$ cat config.mk
export PLATFORM = ihp-sg13g2
export DESIGN_NAME = ps2_host_tx
export DESIGN_NICKNAME = d
export VERILOG_FILES = /design/src/rtl/ps2_host_tx.sv
export SDC_FILE = /design/constraint.sdc
export NUM_CORES = 1
export LEC_CHECK = 0
export BUFFER_PORTS_ARGS = -buffer_cell sg13g2_buf_4
export CAP_MARGIN = 0
export CORE_UTILIZATION = 62
export CTS_CLUSTER_DIAMETER = 30
export CTS_CLUSTER_SIZE = 5
export DETAILED_ROUTE_END_ITERATION = 8
export PLACE_DENSITY_LB_ADDON = 0.15
export SLEW_MARGIN = 15
export SYNTH_ARGS = -nofsm -noshare
export SYNTH_HDL_FRONTEND = slang
export SYNTH_SLANG_ARGS = --single-unit
export TNS_END_PERCENT = 10
$ cat constraint.sdc
create_clock -name clk -period 3.15 [get_ports clk]
set_input_delay 0.7875 -clock clk [delete_from_list [all_inputs] [get_ports clk]]
set_output_delay 0.7875 -clock clk [all_outputs]
set_load 0.005 [all_outputs]
$ cat src/rtl/ps2_host_tx.sv
// Purpose : PS/2 host-to-device transmitter; sends one command byte to the
//           device by driving the clock and data lines through pull-low
//           enables (open drain).
// Latency : INHIBIT_CYCLES of clock inhibit, then one cycle of data-low
//           setup. After that the frame follows the device clock: 10 bits
//           plus the ACK slot. done/error is a 1-cycle pulse on return to IDLE.
// Backpressure: tx_ready is high only in IDLE. tx_valid is ignored while a
//           frame is in flight, and tx_data is sampled only on accept.
// Ports:
//   clk, reset                 system clock, synchronous active-high reset
//   tx_data/tx_valid/tx_ready  command byte handshake (accept = valid & ready)
//   tx_done, tx_error          result pulses (ACK received / NACK or timeout)
//   busy                       high while a frame is in progress, through the result pulse
//   ps2_clk_in, ps2_data_in    raw, asynchronous line levels
//   ps2_clk_oe, ps2_data_oe    1 = pull the line low, 0 = release
module ps2_host_tx #(
  parameter int INHIBIT_CYCLES = 5000,
  parameter int TIMEOUT_BITS   = 19
) (
  input  logic       clk,
  input  logic       reset,
  input  logic [7:0] tx_data,
  input  logic       tx_valid,
  output logic       tx_ready,
  output logic       tx_done,
  output logic       tx_error,
  output logic       busy,
  input  logic       ps2_clk_in,
  input  logic       ps2_data_in,
  output logic       ps2_clk_oe,
  output logic       ps2_data_oe
);

  localparam int INH_W = (INHIBIT_CYCLES > 1) ? $clog2(INHIBIT_CYCLES) : 1;
  localparam logic [INH_W-1:0] INH_LAST = INH_W'(INHIBIT_CYCLES - 1);
  localparam logic [INH_W-1:0] INH_PRE  = INH_W'(INHIBIT_CYCLES - 2);
  // The abort decision is taken when the counter holds all-ones minus one.
  // As a result, the error pulse appears in the cycle in which the counter
  // holds all-ones.
  localparam logic [TIMEOUT_BITS-1:0] WD_ABORT = {{(TIMEOUT_BITS-1){1'b1}}, 1'b0};

  typedef enum logic [2:0] {
    IDLE,
    INHIBIT,
    RELEASE,
    SEND,
    ACK_WAIT,
    ACK_END
  } state_t;

  state_t                  state, state_nxt;
  logic                    clk_s1, clk_s2, clk_s3;
  logic                    data_s1, data_s2;
  logic                    fall;
  logic [9:0]              shift, shift_nxt;
  logic [3:0]              bit_cnt, bit_cnt_nxt;
  logic [INH_W-1:0]        inh_cnt, inh_cnt_nxt;
  logic [TIMEOUT_BITS-1:0] wd, wd_nxt;
  logic                    clk_oe_q, clk_oe_nxt;
  logic                    data_oe_q, data_oe_nxt;
  logic                    done_q, done_nxt;
  logic                    err_q, err_nxt;
  logic                    accept;

  assign tx_ready    = (state == IDLE);
  assign accept      = tx_valid & tx_ready;
  assign fall        = clk_s3 & ~clk_s2;
  assign tx_done     = done_q;
  assign tx_error    = err_q;
  assign busy        = (state != IDLE) | done_q | err_q;
  assign ps2_clk_oe  = clk_oe_q;
  assign ps2_data_oe = data_oe_q;

  always_ff @(posedge clk) begin
    if (reset) begin
      state     <= IDLE;
      // Synchronisers reset to the idle (high) line level so that leaving
      // reset never looks like a clock fall.
      clk_s1    <= 1'b1;
      clk_s2    <= 1'b1;
      clk_s3    <= 1'b1;
      data_s1   <= 1'b1;
      data_s2   <= 1'b1;
      shift     <= '0;
      bit_cnt   <= '0;
      inh_cnt   <= '0;
      wd        <= '0;
      clk_oe_q  <= 1'b0;
      data_oe_q <= 1'b0;
      done_q    <= 1'b0;
      err_q     <= 1'b0;
    end else begin
      state     <= state_nxt;
      clk_s1    <= ps2_clk_in;
      clk_s2    <= clk_s1;
      clk_s3    <= clk_s2;
      data_s1   <= ps2_data_in;
      data_s2   <= data_s1;
      shift     <= shift_nxt;
      bit_cnt   <= bit_cnt_nxt;
      inh_cnt   <= inh_cnt_nxt;
      wd        <= wd_nxt;
      clk_oe_q  <= clk_oe_nxt;
      data_oe_q <= data_oe_nxt;
      done_q    <= done_nxt;
      err_q     <= err_nxt;
    end
  end

  always_comb begin
    state_nxt   = state;
    shift_nxt   = shift;
    bit_cnt_nxt = bit_cnt;
    inh_cnt_nxt = inh_cnt;
    wd_nxt      = wd;
    clk_oe_nxt  = clk_oe_q;
    data_oe_nxt = data_oe_q;
    done_nxt    = 1'b0;
    err_nxt     = 1'b0;

    case (state)
      IDLE: begin
        if (accept) begin
          // Stop bit, odd parity, then data; bit 0 goes out first.
          shift_nxt   = {1'b1, ~^tx_data, tx_data};
          bit_cnt_nxt = '0;
          inh_cnt_nxt = '0;
          wd_nxt      = '0;
          clk_oe_nxt  = 1'b1;
          // With a single inhibit cycle, that cycle is also the start-bit cycle.
          data_oe_nxt = (INHIBIT_CYCLES == 1);
          state_nxt   = INHIBIT;
        end
      end

      INHIBIT: begin
        if (inh_cnt == INH_LAST) begin
          clk_oe_nxt = 1'b0;
          state_nxt  = RELEASE;
        end else begin
          inh_cnt_nxt = inh_cnt + 1'b1;
          // The start bit is registered so that it is on the pin during
          // the last inhibit cycle.
          if (inh_cnt == INH_PRE) begin
            data_oe_nxt = 1'b1;
          end
        end
      end

      RELEASE: begin
        wd_nxt    = '0;
        state_nxt = SEND;
      end

      SEND, ACK_WAIT, ACK_END: begin
        if (fall) begin
          wd_nxt = '0;
        end else begin
          wd_nxt = wd + 1'b1;
        end

        if (state == SEND) begin
          if (fall) begin
            data_oe_nxt = ~shift[bit_cnt];
            bit_cnt_nxt = bit_cnt + 4'd1;
            if (bit_cnt == 4'd9) begin
              state_nxt = ACK_WAIT;
            end
          end
        end else if (state == ACK_WAIT) begin
          if (fall) begin
            if (data_s2) begin
              err_nxt   = 1'b1;
              state_nxt = IDLE;
            end else begin
              state_nxt = ACK_END;
            end
          end
        end else begin
          // The device must release both lines before the frame counts as done.
          if (clk_s2 && data_s2) begin
            done_nxt  = 1'b1;
            state_nxt = IDLE;
          end
        end

        // A watchdog abort overrides everything else and releases both lines.
        if (!fall && wd == WD_ABORT) begin
          data_oe_nxt = 1'b0;
          done_nxt    = 1'b0;
          err_nxt     = 1'b1;
          state_nxt   = IDLE;
        end
      end

      default: begin
        clk_oe_nxt  = 1'b0;
        data_oe_nxt = 1'b0;
        state_nxt   = IDLE;
      end
    endcase
  end

endmodule

==> results of run 1 <==
state kept, by name (all words and copies together) (netlist names):
| signal | flops |
|---|---|
| data_s2 | 1 |
| ps2_clk_oe | 1 |
| data_s1 | 1 |
| shift | 10 |
| clk_s3 | 1 |
| inh_cnt | 13 |
| ps2_data_oe | 1 |
| clk_s1 | 1 |
| clk_s2 | 1 |
| tx_error | 1 |
| tx_done | 1 |
| bit_cnt | 4 |
| state | 3 |
| wd | 19 |
final cells by class:
class / count / area, sq um / area share (%)
flip-flops and latches: 58 / 2840 / 41.9
multi-input cells: 272 / 2660 / 39.2
tie cells: 58 / 421 / 6.21
clock buffers: 17 / 392 / 5.78
repair buffers: 32 / 363 / 5.35
inverters: 13 / 70.8 / 1.04
clock inverters: 6 / 32.7 / 0.482
how the worst max path moves through the flow:
stage                                   end  depth (start not counted)  slack [ps]
floorplan               wd[18]$_SDFFE_PP0P_                          7        1420
global placement        wd[18]$_SDFFE_PP0P_                          7        1280
detailed placement  inh_cnt[6]$_SDFFE_PP0P_                          8        1230
CTS                                    busy                          4        1300
global route                           busy                          4        1230
finish                                 busy                          4        1330
worst register-to-register path, stage by stage (launching register included):
cell and delay [ps]:
dfrbpq_1 230, nand4_1 200, nor3_1 360, nand3_1 380, a22oi_1 180, a21oi_1 90
nor3_1 100
cells in the mapped netlist:
cell type | number | share of area [%]
dfrbpq_1 | 58 | 50
nor2_1 | 45 | 5.7
nand2_1 | 42 | 5.3
a21oi_1 | 33 | 5.2
o21ai_1 | 19 | 3.0
xnor2_1 | 18 | 4.6
inv_1 | 13 | 1.2
nand2b_1 | 12 | 1.9
nand4_1 | 12 | 2.3
buf_1 | 11 | 1.4
nand3_1 | 11 | 1.7
xor2_1 | 10 | 2.5
and2_1 | 9 | 1.4
nor2b_1 | 8 | 1.3
nor3_1 | 8 | 1.3
or2_1 | 7 | 1.1
a21o_1 | 5 | 1.1
and3_1 | 5 | 1.1
a22oi_1 | 4 | 0.76
nand3b_1 | 4 | 0.89
nor4_1 | 4 | 0.76
or3_1 | 4 | 0.89
buf_2 | 3 | 0.48
and4_1 | 2 | 0.51
mux2_1 | 2 | 0.64
or3_2 | 2 | 0.51
a21oi_2 | 1 | 0.25
a221oi_1 | 1 | 0.25
buf_8 | 1 | 0.41
mux4_1 | 1 | 0.67
nand2_2 | 1 | 0.19
nor4_2 | 1 | 0.38
or2_2 | 1 | 0.19
tiehi | 1 | 0.13
logic make-up after synthesis:
logic type | after synthesis | share of synthesized area [%]
buffers and inverters | 28 | 3.53
AND/OR/NAND/NOR | 178 | 27.5
XOR/XNOR | 28 | 7.12
AO/OA/AOI/OAI | 63 | 10.6
multiplexers | 3 | 1.30
other | 1 | 0.127
flip-flops | 58 | 49.8
stage by stage:
| step | cell area (sq um) | total power [mW] | instances |
|---|---|---|---|
| after floorplan | 6120 | 1.30 | 416 |
| after global placement | 6360 | 1.38 | 433 |
| after detailed placement | 6360 | 1.38 | 433 |
| after CTS | 6780 | 1.99 | 456 |
| after global routing | 6780 | 2.06 | 456 |
| final | 6780 | 1.98 | 456 |
routing by layer:
| metal | global-route usage, % | up-vias | wire length (um) |
|---|---|---|---|
| Metal1 | - | 1399 | - |
| Metal4 | 0 | 2 | 173 |
| Metal2 | 21.9 | 1146 | 5160 |
| Metal3 | 12.0 | 47 | 3810 |
| Metal5 | 0 | - | 14 |
power breakdown:
part / switching [mW] / total [mW] / internal [mW]
Combinational: 0.167 / 0.286 / 0.119
Sequential: 0.0290 / 1.09 / 1.06
Clock: 0.211 / 0.598 / 0.387
==> metrics.md, run 1 <==
| Metric | Value |
|---|---|
| Final setup fails | `0` |
| Crit-path max FO | `6` |
| Placer congestion estimate | `0.490` |
| Hold path cells | `2` |
| Relative slew slack | `85.4%` |
| Reg2Reg Depth | `6` |
| Worst hold slack | `299 ps` |
| RSZ-0062 raised after global routing | `no` |
| Initial Util | `63.3%` |
| Initial drt markers | `193` |
| Worst hold endpoint | `shift[3]$_SDFFE_PP0P_` |
| Library cells used by synthesis | `34` |
| #FFs+latches synth | `58` |
| Mapped Cells | `359` |
| Worst Path Buf+Inv | `2` |
| Grt total ovfl | `0` |
| Pre-CTS WS | `1230 ps` |
| Crit path from | `state[0]$_SDFFE_PP0P_` |
| Mapped Area | `0.00571 sq mm` |
| Failing checks | `max-fanout violations` |
| Status | `finished, violations left` |
| Clk slew on worst S/H paths | `30 ps` |
| Pleak | `175 nW` |
| DIE WIDTH | `131 um` |
| Worst Hold Class | `flop to flop` |
| Max incr delay on CP | `220 ps` |
| Skew final | `2.98 ps` |
| Max Cap Violations | `0` |
| # port buffers | `18` |
| Routed Antenna Nets | `0` |
| Fill cell count | `413` |
| Critical Path AT | `1040 ps` |
| Vias per cell | `5.69` |
| CTS Buf Count | `17` |
| Clock Latency Late Sink | `330 ps` |
| Power per Cell Area | `291 mW/mm^2` |
| Via count of the first global-routing pass | `2691` |
| Post-CTS sizing | `0` |
| Max Fclk | `548 MHz` |
| # diodes | `0` |
| DRC violations left | `0` |
| First-pass detailed-route iteration total | `4` |
| Crit start category | `flop` |
| Most frequent cells in the layout | `dfrbpq_1, tiehi, nor2_1` |
| CTS root buf | `buf_4` |
| TNS Setup | `0 ps` |
| Nets | `465` |
| Endpoint class of the critical path | `output pin` |
| Routed len/inst | `20.1 um` |
| Via Count | `2594` |
| First-pass GRT wire length | `15.8 mm` |
| Hold_buf cts | `0` |
| Placed wire-length estimate | `7.09 mm` |
| Largest delay share family, worst path | `simple AND/OR/NAND/NOR gates` |
| Initial antenna violation count | `0` |
| Largest net degree at the start of global routing | `17` |
| Final Max Tran Viols | `0` |
| IO Pins | `19` |
| Final WS setup | `1330 ps` |
| Register area share after synthesis | `49.8%` |
| Area delta synth->final | `18.7%` |
| Reg2reg setup slack | `1490 ps` |
| Global Route Usage Sum | `8.13%` |
| # Taps | `0` |
| Post-CTS Setup Inserts | `0` |
| Clock tree buffer depth | `2` |
| Synth warn | `1` |
| WP data required | `2360 ps` |
| Hold Startpoint | `shift[3]$_SDFFE_PP0P_` |
| CTS tree | `done` |
| # rows | `25` |
| Post-layout min period | `1820 ps` |
| Final core occ | `75.1%` |
| Synthesized area per cell | `15.9 sq um` |
| Worst R2R Start | `wd[2]$_SDFFE_PP0P_` |
| Die outline area | `0.0172 sq mm` |
| Clock Sink Count | `58` |
| H-tree Lvls | `4` |
| Die Height | `131 um` |
| Final WL | `9.16 mm` |
| Worst-path cell chain | `buf_1 > nor3_1 > nand2_1 > buf_4` |
| Share of cells above drive strength 1 | `8.99%` |
| Max-fanout violation count | `1` |
| Highest-delay cell along the critical path | `dfrbpq_1` |
| FF-to-FF End | `ps2_data_oe$_SDFFE_PP0P_` |
| Final Hold Fails | `0` |
| Core box area | `0.00903 sq mm` |
| Tightest Pin Transition | `367 ps` |
| Fin crit share | `57.9%` |
| Max IR drop VDD | `2370 uV` |
| WS Path Type | `flop to output pin` |
(Power assumes the default switching activity.)
==> run 2, diff against run 1 <==
Settings changed: CORE_UTILIZATION 62 to 60.
Clock period 3.15 ns to 1.8 ns, I/O delays scaled along.
==> run 2 against run 1 <==
Against the previous run:
- the run still ends with max-fanout violations unresolved
- worst hold slack worse by 28 ps
- via count increased by 0.12%
- wire length shrank 2.9%
==> metrics.md, run 2 (synthesis gave the netlist of run 1 again) <==
| Metric | Value |
|---|---|
| DRC violations left | `0` |
| FF-to-FF End | `state[1]$_SDFFE_PP0P_` |
| Final Max Tran Viols | `0` |
| Worst R2R Start | `wd[12]$_SDFFE_PP0P_` |
| Critical Path AT | `1750 ps` |
| Placed wire-length estimate | `6.92 mm` |
| Hold Startpoint | `reset` |
| DIE WIDTH | `133 um` |
| Nets | `468` |
| Area delta synth->final | `19.1%` |
| Final setup fails | `0` |
| Metal4 WL | `254 um` |
| Clock tree buffer depth | `2` |
| Largest net degree at the start of global routing | `17` |
| First-pass GRT wire length | `14.9 mm` |
| WS Path Type | `flop to flop` |
| Reg2Reg Depth | `6` |
| Initial Util | `62.3%` |
| Highest-delay cell along the critical path | `nor4_1` |
| TNS Setup | `0 ps` |
| Clk slew on worst S/H paths | `30 ps` |
| CTS Buf Count | `17` |
| Via Count | `2597` |
| Skew final | `4.53 ps` |
| Top reg by flops | `wd` |
| # diodes | `0` |
| Max FFs per register | `19` |
| CTS root buf | `buf_4` |
| Worst-path cell chain | `nand4_1 > nor4_1 > a221oi_1 > nor3_1 > a22oi_1 > a21oi_1` |
| # Taps | `0` |
| DRT Metal2 WL | `4.93 mm` |
| Global Route Usage Sum | `7.54%` |
| Worst Path Buf+Inv | `0` |
| Final WL | `8.89 mm` |
| CTS tree | `done` |
| Hold path cells | `2` |
| Status | `finished, violations left` |
| Max incr delay on CP | `340 ps` |
| Initial drt markers | `109` |
| Post-route cell area | `0.00680 sq mm` |
| Most frequent cells in the layout | `dfrbpq_1, tiehi, nor2_1` |
| Failing checks | `max-fanout violations` |
| Crit-path max FO | `4` |
| Routed len/inst | `19.4 um` |
| Post-CTS sizing | `0` |
| DR WL Metal3 | `3.70 mm` |
| Placer congestion estimate | `0.469` |
| Final core occ | `74.2%` |
| Via count of the first global-routing pass | `2574` |
| Largest registers | `wd (19), inh_cnt (13), shift (10)` |
| DP Area | `0.00638 sq mm` |
| Die Height | `133 um` |
| RSZ-0062 raised after global routing | `no` |
| Final Power | `3.46 mW` |
| Power per Cell Area | `509 mW/mm^2` |
| Clock Latency Late Sink | `330 ps` |
| Relative slew slack | `85.2%` |
| IO Pins | `19` |
| Pleak | `175 nW` |
| # port buffers | `18` |
| Grt total ovfl | `0` |
| Die outline area | `0.0176 sq mm` |
| Max Fclk | `647 MHz` |
| Max Cap Violations | `0` |
| Initial antenna violation count | `0` |
| Max IR drop VDD | `5770 uV` |
| Crit start category | `flop` |
| Max-fanout violation count | `1` |
| Core box area | `0.00916 sq mm` |
| # rows | `25` |
| Post-CTS Setup Inserts | `0` |
| Clock Sink Count | `58` |
| Routed Antenna Nets | `0` |
| H-tree Lvls | `4` |
| First-pass detailed-route iteration total | `4` |
| Post-layout min period | `1550 ps` |
| WP data required | `2010 ps` |
| Worst Hold Class | `input port to flop` |
| Fin crit share | `85.9%` |
| Share of cells above drive strength 1 | `8.93%` |
| Reg2reg setup slack | `250 ps` |
| Largest delay share family, worst path | `simple AND/OR/NAND/NOR gates` |
| Tightest Pin Transition | `371 ps` |
| Hold_buf cts | `0` |
| Worst hold slack | `271 ps` |
| Endpoint class of the critical path | `flop` |
| Final Hold Fails | `0` |
| Worst hold endpoint | `wd[0]$_SDFFE_PP0P_` |
| Vias per cell | `5.66` |
==> run 2: worst register-to-register path, stage delays in order, from the launching register on <==
cell      delay, ps
dfrbpq_1        210
nand4_1         190
nor4_1          340
a221oi_1        230
nor3_1          220
a22oi_1         150
a21oi_1          90
==> run 2: where the power goes <==
part / switching, mW / internal, mW
sequential: 0.0468 / 1.86
combinational: 0.291 / 0.210
clock: 0.375 / 0.678
total: 0.713 / 2.75
==> run 2: worst max-delay path by stage <==
stage	from	end	slack, ps	depth (start not counted)
2_1_floorplan	tx_valid	wd[18]$_SDFFE_PP0P_	410	7
3_3_place_gp	tx_valid	wd[15]$_SDFFE_PP0P_	250	7
3_5_place_dp	tx_valid	wd[15]$_SDFFE_PP0P_	210	7
4_1_cts	state[1]$_SDFFE_PP0P_	busy	270	4
5_1_grt	state[1]$_SDFFE_PP0P_	wd[6]$_SDFFE_PP0P_	110	6
6_report	wd[12]$_SDFFE_PP0P_	state[1]$_SDFFE_PP0P_	250	6
==> run 2: cell type report <==
class,count,area [sq um]
sequential,58,2840
multi-input combinational,272,2660
fill,451,2360
tie,58,421
clock buffer,17,392
timing repair buffer,35,385
inverter,13,70.8
clock inverter,6,32.7
==> run 2: metrics by stage <==
| step | cells | worst slack (ps) |
|---|---|---|
| global route | 459 | 108 |
| CTS | 459 | 266 |
| global placement | 436 | 249 |
| floorplan | 416 | 411 |
| detailed placement | 436 | 207 |
| finish | 459 | 254 |
==> run 2: routing by layer <==
metal | up-vias | global-route usage, % | part of all wire [%]
Metal5 | - | 0 | 0
Metal4 | 0 | 0 | 2.9
Metal3 | 62 | 11.1 | 42
Metal2 | 1137 | 20.2 | 55
Metal1 | 1398 | - | -
==> run 3, diff against run 2 <==
Settings changed: REMOVE_ABC_BUFFERS set to 1, SKIP_CTS_REPAIR_TIMING set to 1.
==> run 3 against run 2 <==
Against the previous run:
- via count shrank 1.0%
- the flow still finishes with violations (max-fanout violations)
- critical path type unchanged
- combinational power shrank 2%
- worst setup slack worse by 70 ps
- die area did not move
- sequential power barely moved
- worst hold slack better by 17 ps
- largest power group unchanged
- largest cell class unchanged
- critical endpoint is now wd[18]$_SDFFE_PP0P_
- first-iteration DRC count is 83% higher
- utilization decreased by 0.059 points
- sequential cell count stayed put
- final area is essentially flat
- global-route usage grew 0.070 points
- clock power hardly changed
==> metrics.md, run 3 (synthesis gave the netlist of run 1 again) <==
| Metric | Value |
|---|---|
| Die Height | `133 um` |
| TNS Setup | `0 ps` |
| Final WL | `9.06 mm` |
| Reg2Reg Depth | `7` |
| Critical Path AT | `1830 ps` |
| Largest registers | `wd (19), inh_cnt (13), shift (10)` |
| Fin crit share | `89.8%` |
| WP data required | `2010 ps` |
| Max-fanout violation count | `1` |
| # rows | `25` |
| Initial Util | `62.3%` |
| Nets | `467` |
| Max FFs per register | `19` |
| Routed len/inst | `19.8 um` |
| DRC violations left | `0` |
| Power per Cell Area | `508 mW/mm^2` |
| FF-to-FF End | `wd[18]$_SDFFE_PP0P_` |
| WS Path Type | `flop to flop` |
| Crit start category | `flop` |
| Status | `finished, violations left` |
| DIE WIDTH | `133 um` |
| CTS Buf Count | `17` |
| Grt total ovfl | `0` |
| Post-route cell area | `0.00680 sq mm` |
| Post-layout min period | `1620 ps` |
| First-pass GRT wire length | `15.1 mm` |
| Sw Ratio | `20.5%` |
| Skew final | `9.53 ps` |
| Worst hold slack | `288 ps` |
| Clk slew on worst S/H paths | `30 ps` |
| H-tree Lvls | `4` |
| Worst Path Buf+Inv | `1` |
| Clock Latency Late Sink | `330 ps` |
| Final Max Tran Viols | `0` |
| Relative slew slack | `84.2%` |
| Max incr delay on CP | `320 ps` |
| Layout Cells excl Fill | `458` |
| CTS tree | `done` |
| Max IR drop VDD | `3800 uV` |
| Area delta synth->final | `19.0%` |
| Worst R2R Start | `state[1]$_SDFFE_PP0P_` |
| CTS root buf | `buf_4` |
| Endpoint class of the critical path | `flop` |
| RSZ-0062 raised after global routing | `no` |
| Share of cells above drive strength 1 | `9.17%` |
| Clock tree buffer depth | `2` |
| Combinational share of power | `14.3%` |
| # diodes | `0` |
| Final Power | `3.46 mW` |
| Crit-path max FO | `8` |
| Most frequent cells in the layout | `dfrbpq_1, tiehi, nor2_1` |
| Max Cap Violations | `0` |
| Worst hold endpoint | `data_s2$_SDFF_PP1_` |
| First-pass detailed-route iteration total | `4` |
| Flop pwr share | `55.2%` |
| Clk pwr share | `30.5%` |
| Die outline area | `0.0176 sq mm` |
| Max Fclk | `619 MHz` |
| Hold path cells | `1` |
| Final setup fails | `0` |
| Initial antenna violation count | `0` |
| Vias per cell | `5.61` |
| Highest-delay cell along the critical path | `nor3_1` |
| Inst Count DP | `435` |
| Worst-path cell chain | `buf_1 > nor2_1 > a21o_1 > nor3_1 > nand4_1 > nor3_1 > a21o_1` |
| Placer congestion estimate | `0.490` |
| DP Area | `0.00637 sq mm` |
| Reg2reg setup slack | `180 ps` |
| Worst Hold Class | `flop to flop` |
| Initial drt markers | `199` |
| Largest delay share family, worst path | `simple AND/OR/NAND/NOR gates` |
| # port buffers | `18` |
| Clock Sink Count | `58` |
| IO Pins | `19` |
| Switching Power | `0.709 mW` |
| Internal | `2.75 mW` |
| Core box area | `0.00916 sq mm` |
| Pleak | `181 nW` |
| Failing checks | `max-fanout violations` |
| Via count of the first global-routing pass | `2641` |
| Routed Antenna Nets | `0` |
| Tightest Pin Transition | `397 ps` |
| Top reg by flops | `wd` |
| Placed wire-length estimate | `6.92 mm` |
| Final Hold Fails | `0` |
| Hold Startpoint | `data_s1$_SDFF_PP1_` |
| Largest net degree at the start of global routing | `17` |
| # Taps | `0` |
| Global Route Usage Sum | `7.61%` |
| Via Count | `2571` |
run 3: cell count changes in the layout (fill, tap and decap cells not counted):
cell	previous run	this run
buf_1	17	15
buf_2	0	1
run 3: how the worst max path moves through the flow:
stage                     startpoint                  end  depth (start not counted)
2_1_floorplan               tx_valid  wd[18]$_SDFFE_PP0P_                          5
3_3_place_gp                tx_valid  wd[18]$_SDFFE_PP0P_                          7
3_5_place_dp                tx_valid  wd[18]$_SDFFE_PP0P_                          7
4_1_cts        state[1]$_SDFFE_PP0P_  wd[18]$_SDFFE_PP0P_                          7
5_1_grt        state[1]$_SDFFE_PP0P_  wd[18]$_SDFFE_PP0P_                          7
6_report       state[1]$_SDFFE_PP0P_  wd[18]$_SDFFE_PP0P_                          7
run 3: layout make-up:
| cell class | count | area (sq um) |
|---|---|---|
| clock buffer | 17 | 392 |
| tie | 58 | 421 |
| clock inverter | 6 | 32.7 |
| fill | 423 | 2370 |
| timing repair buffer | 34 | 379 |
| inverter | 13 | 70.8 |
| multi-input combinational | 272 | 2660 |
| sequential | 58 | 2840 |
run 3: layer usage:
metal | track usage [%] | vias to the layer above | wire length (um)
Metal5 | 0 | - | 0
Metal1 | - | 1401 | -
Metal3 | 11.7 | 51 | 3870
Metal4 | 0 | 0 | 259
Metal2 | 19.8 | 1119 | 4930
run 3: metrics by stage:
step           setup WS, ps  utilization [%]
2_1_floorplan           297                -
6_report                184             74.2
3_3_place_gp            265             69.5
4_1_cts                 233             74.2
5_1_grt                92.8             74.2
3_5_place_dp            204             69.5
run 3: power groups by stage:
stage / clock, mW / sequential, mW / combinational [mW]
4_1_cts: 1.08 / 1.91 / 0.493
3_3_place_gp: 0 / 1.92 / 0.480
5_1_grt: 1.14 / 1.92 / 0.552
2_1_floorplan: 0 / 1.92 / 0.310
6_report: 1.05 / 1.91 / 0.493
3_5_place_dp: 0 / 1.93 / 0.491
run 3: worst reg2reg max path: stages (launching register included):
cell and delay (ps):
dfrbpq_1 210, buf_1 170, nor2_1 110, a21o_1 210
nor3_1 320, nand4_1 250, nor3_1 130, a21o_1 100
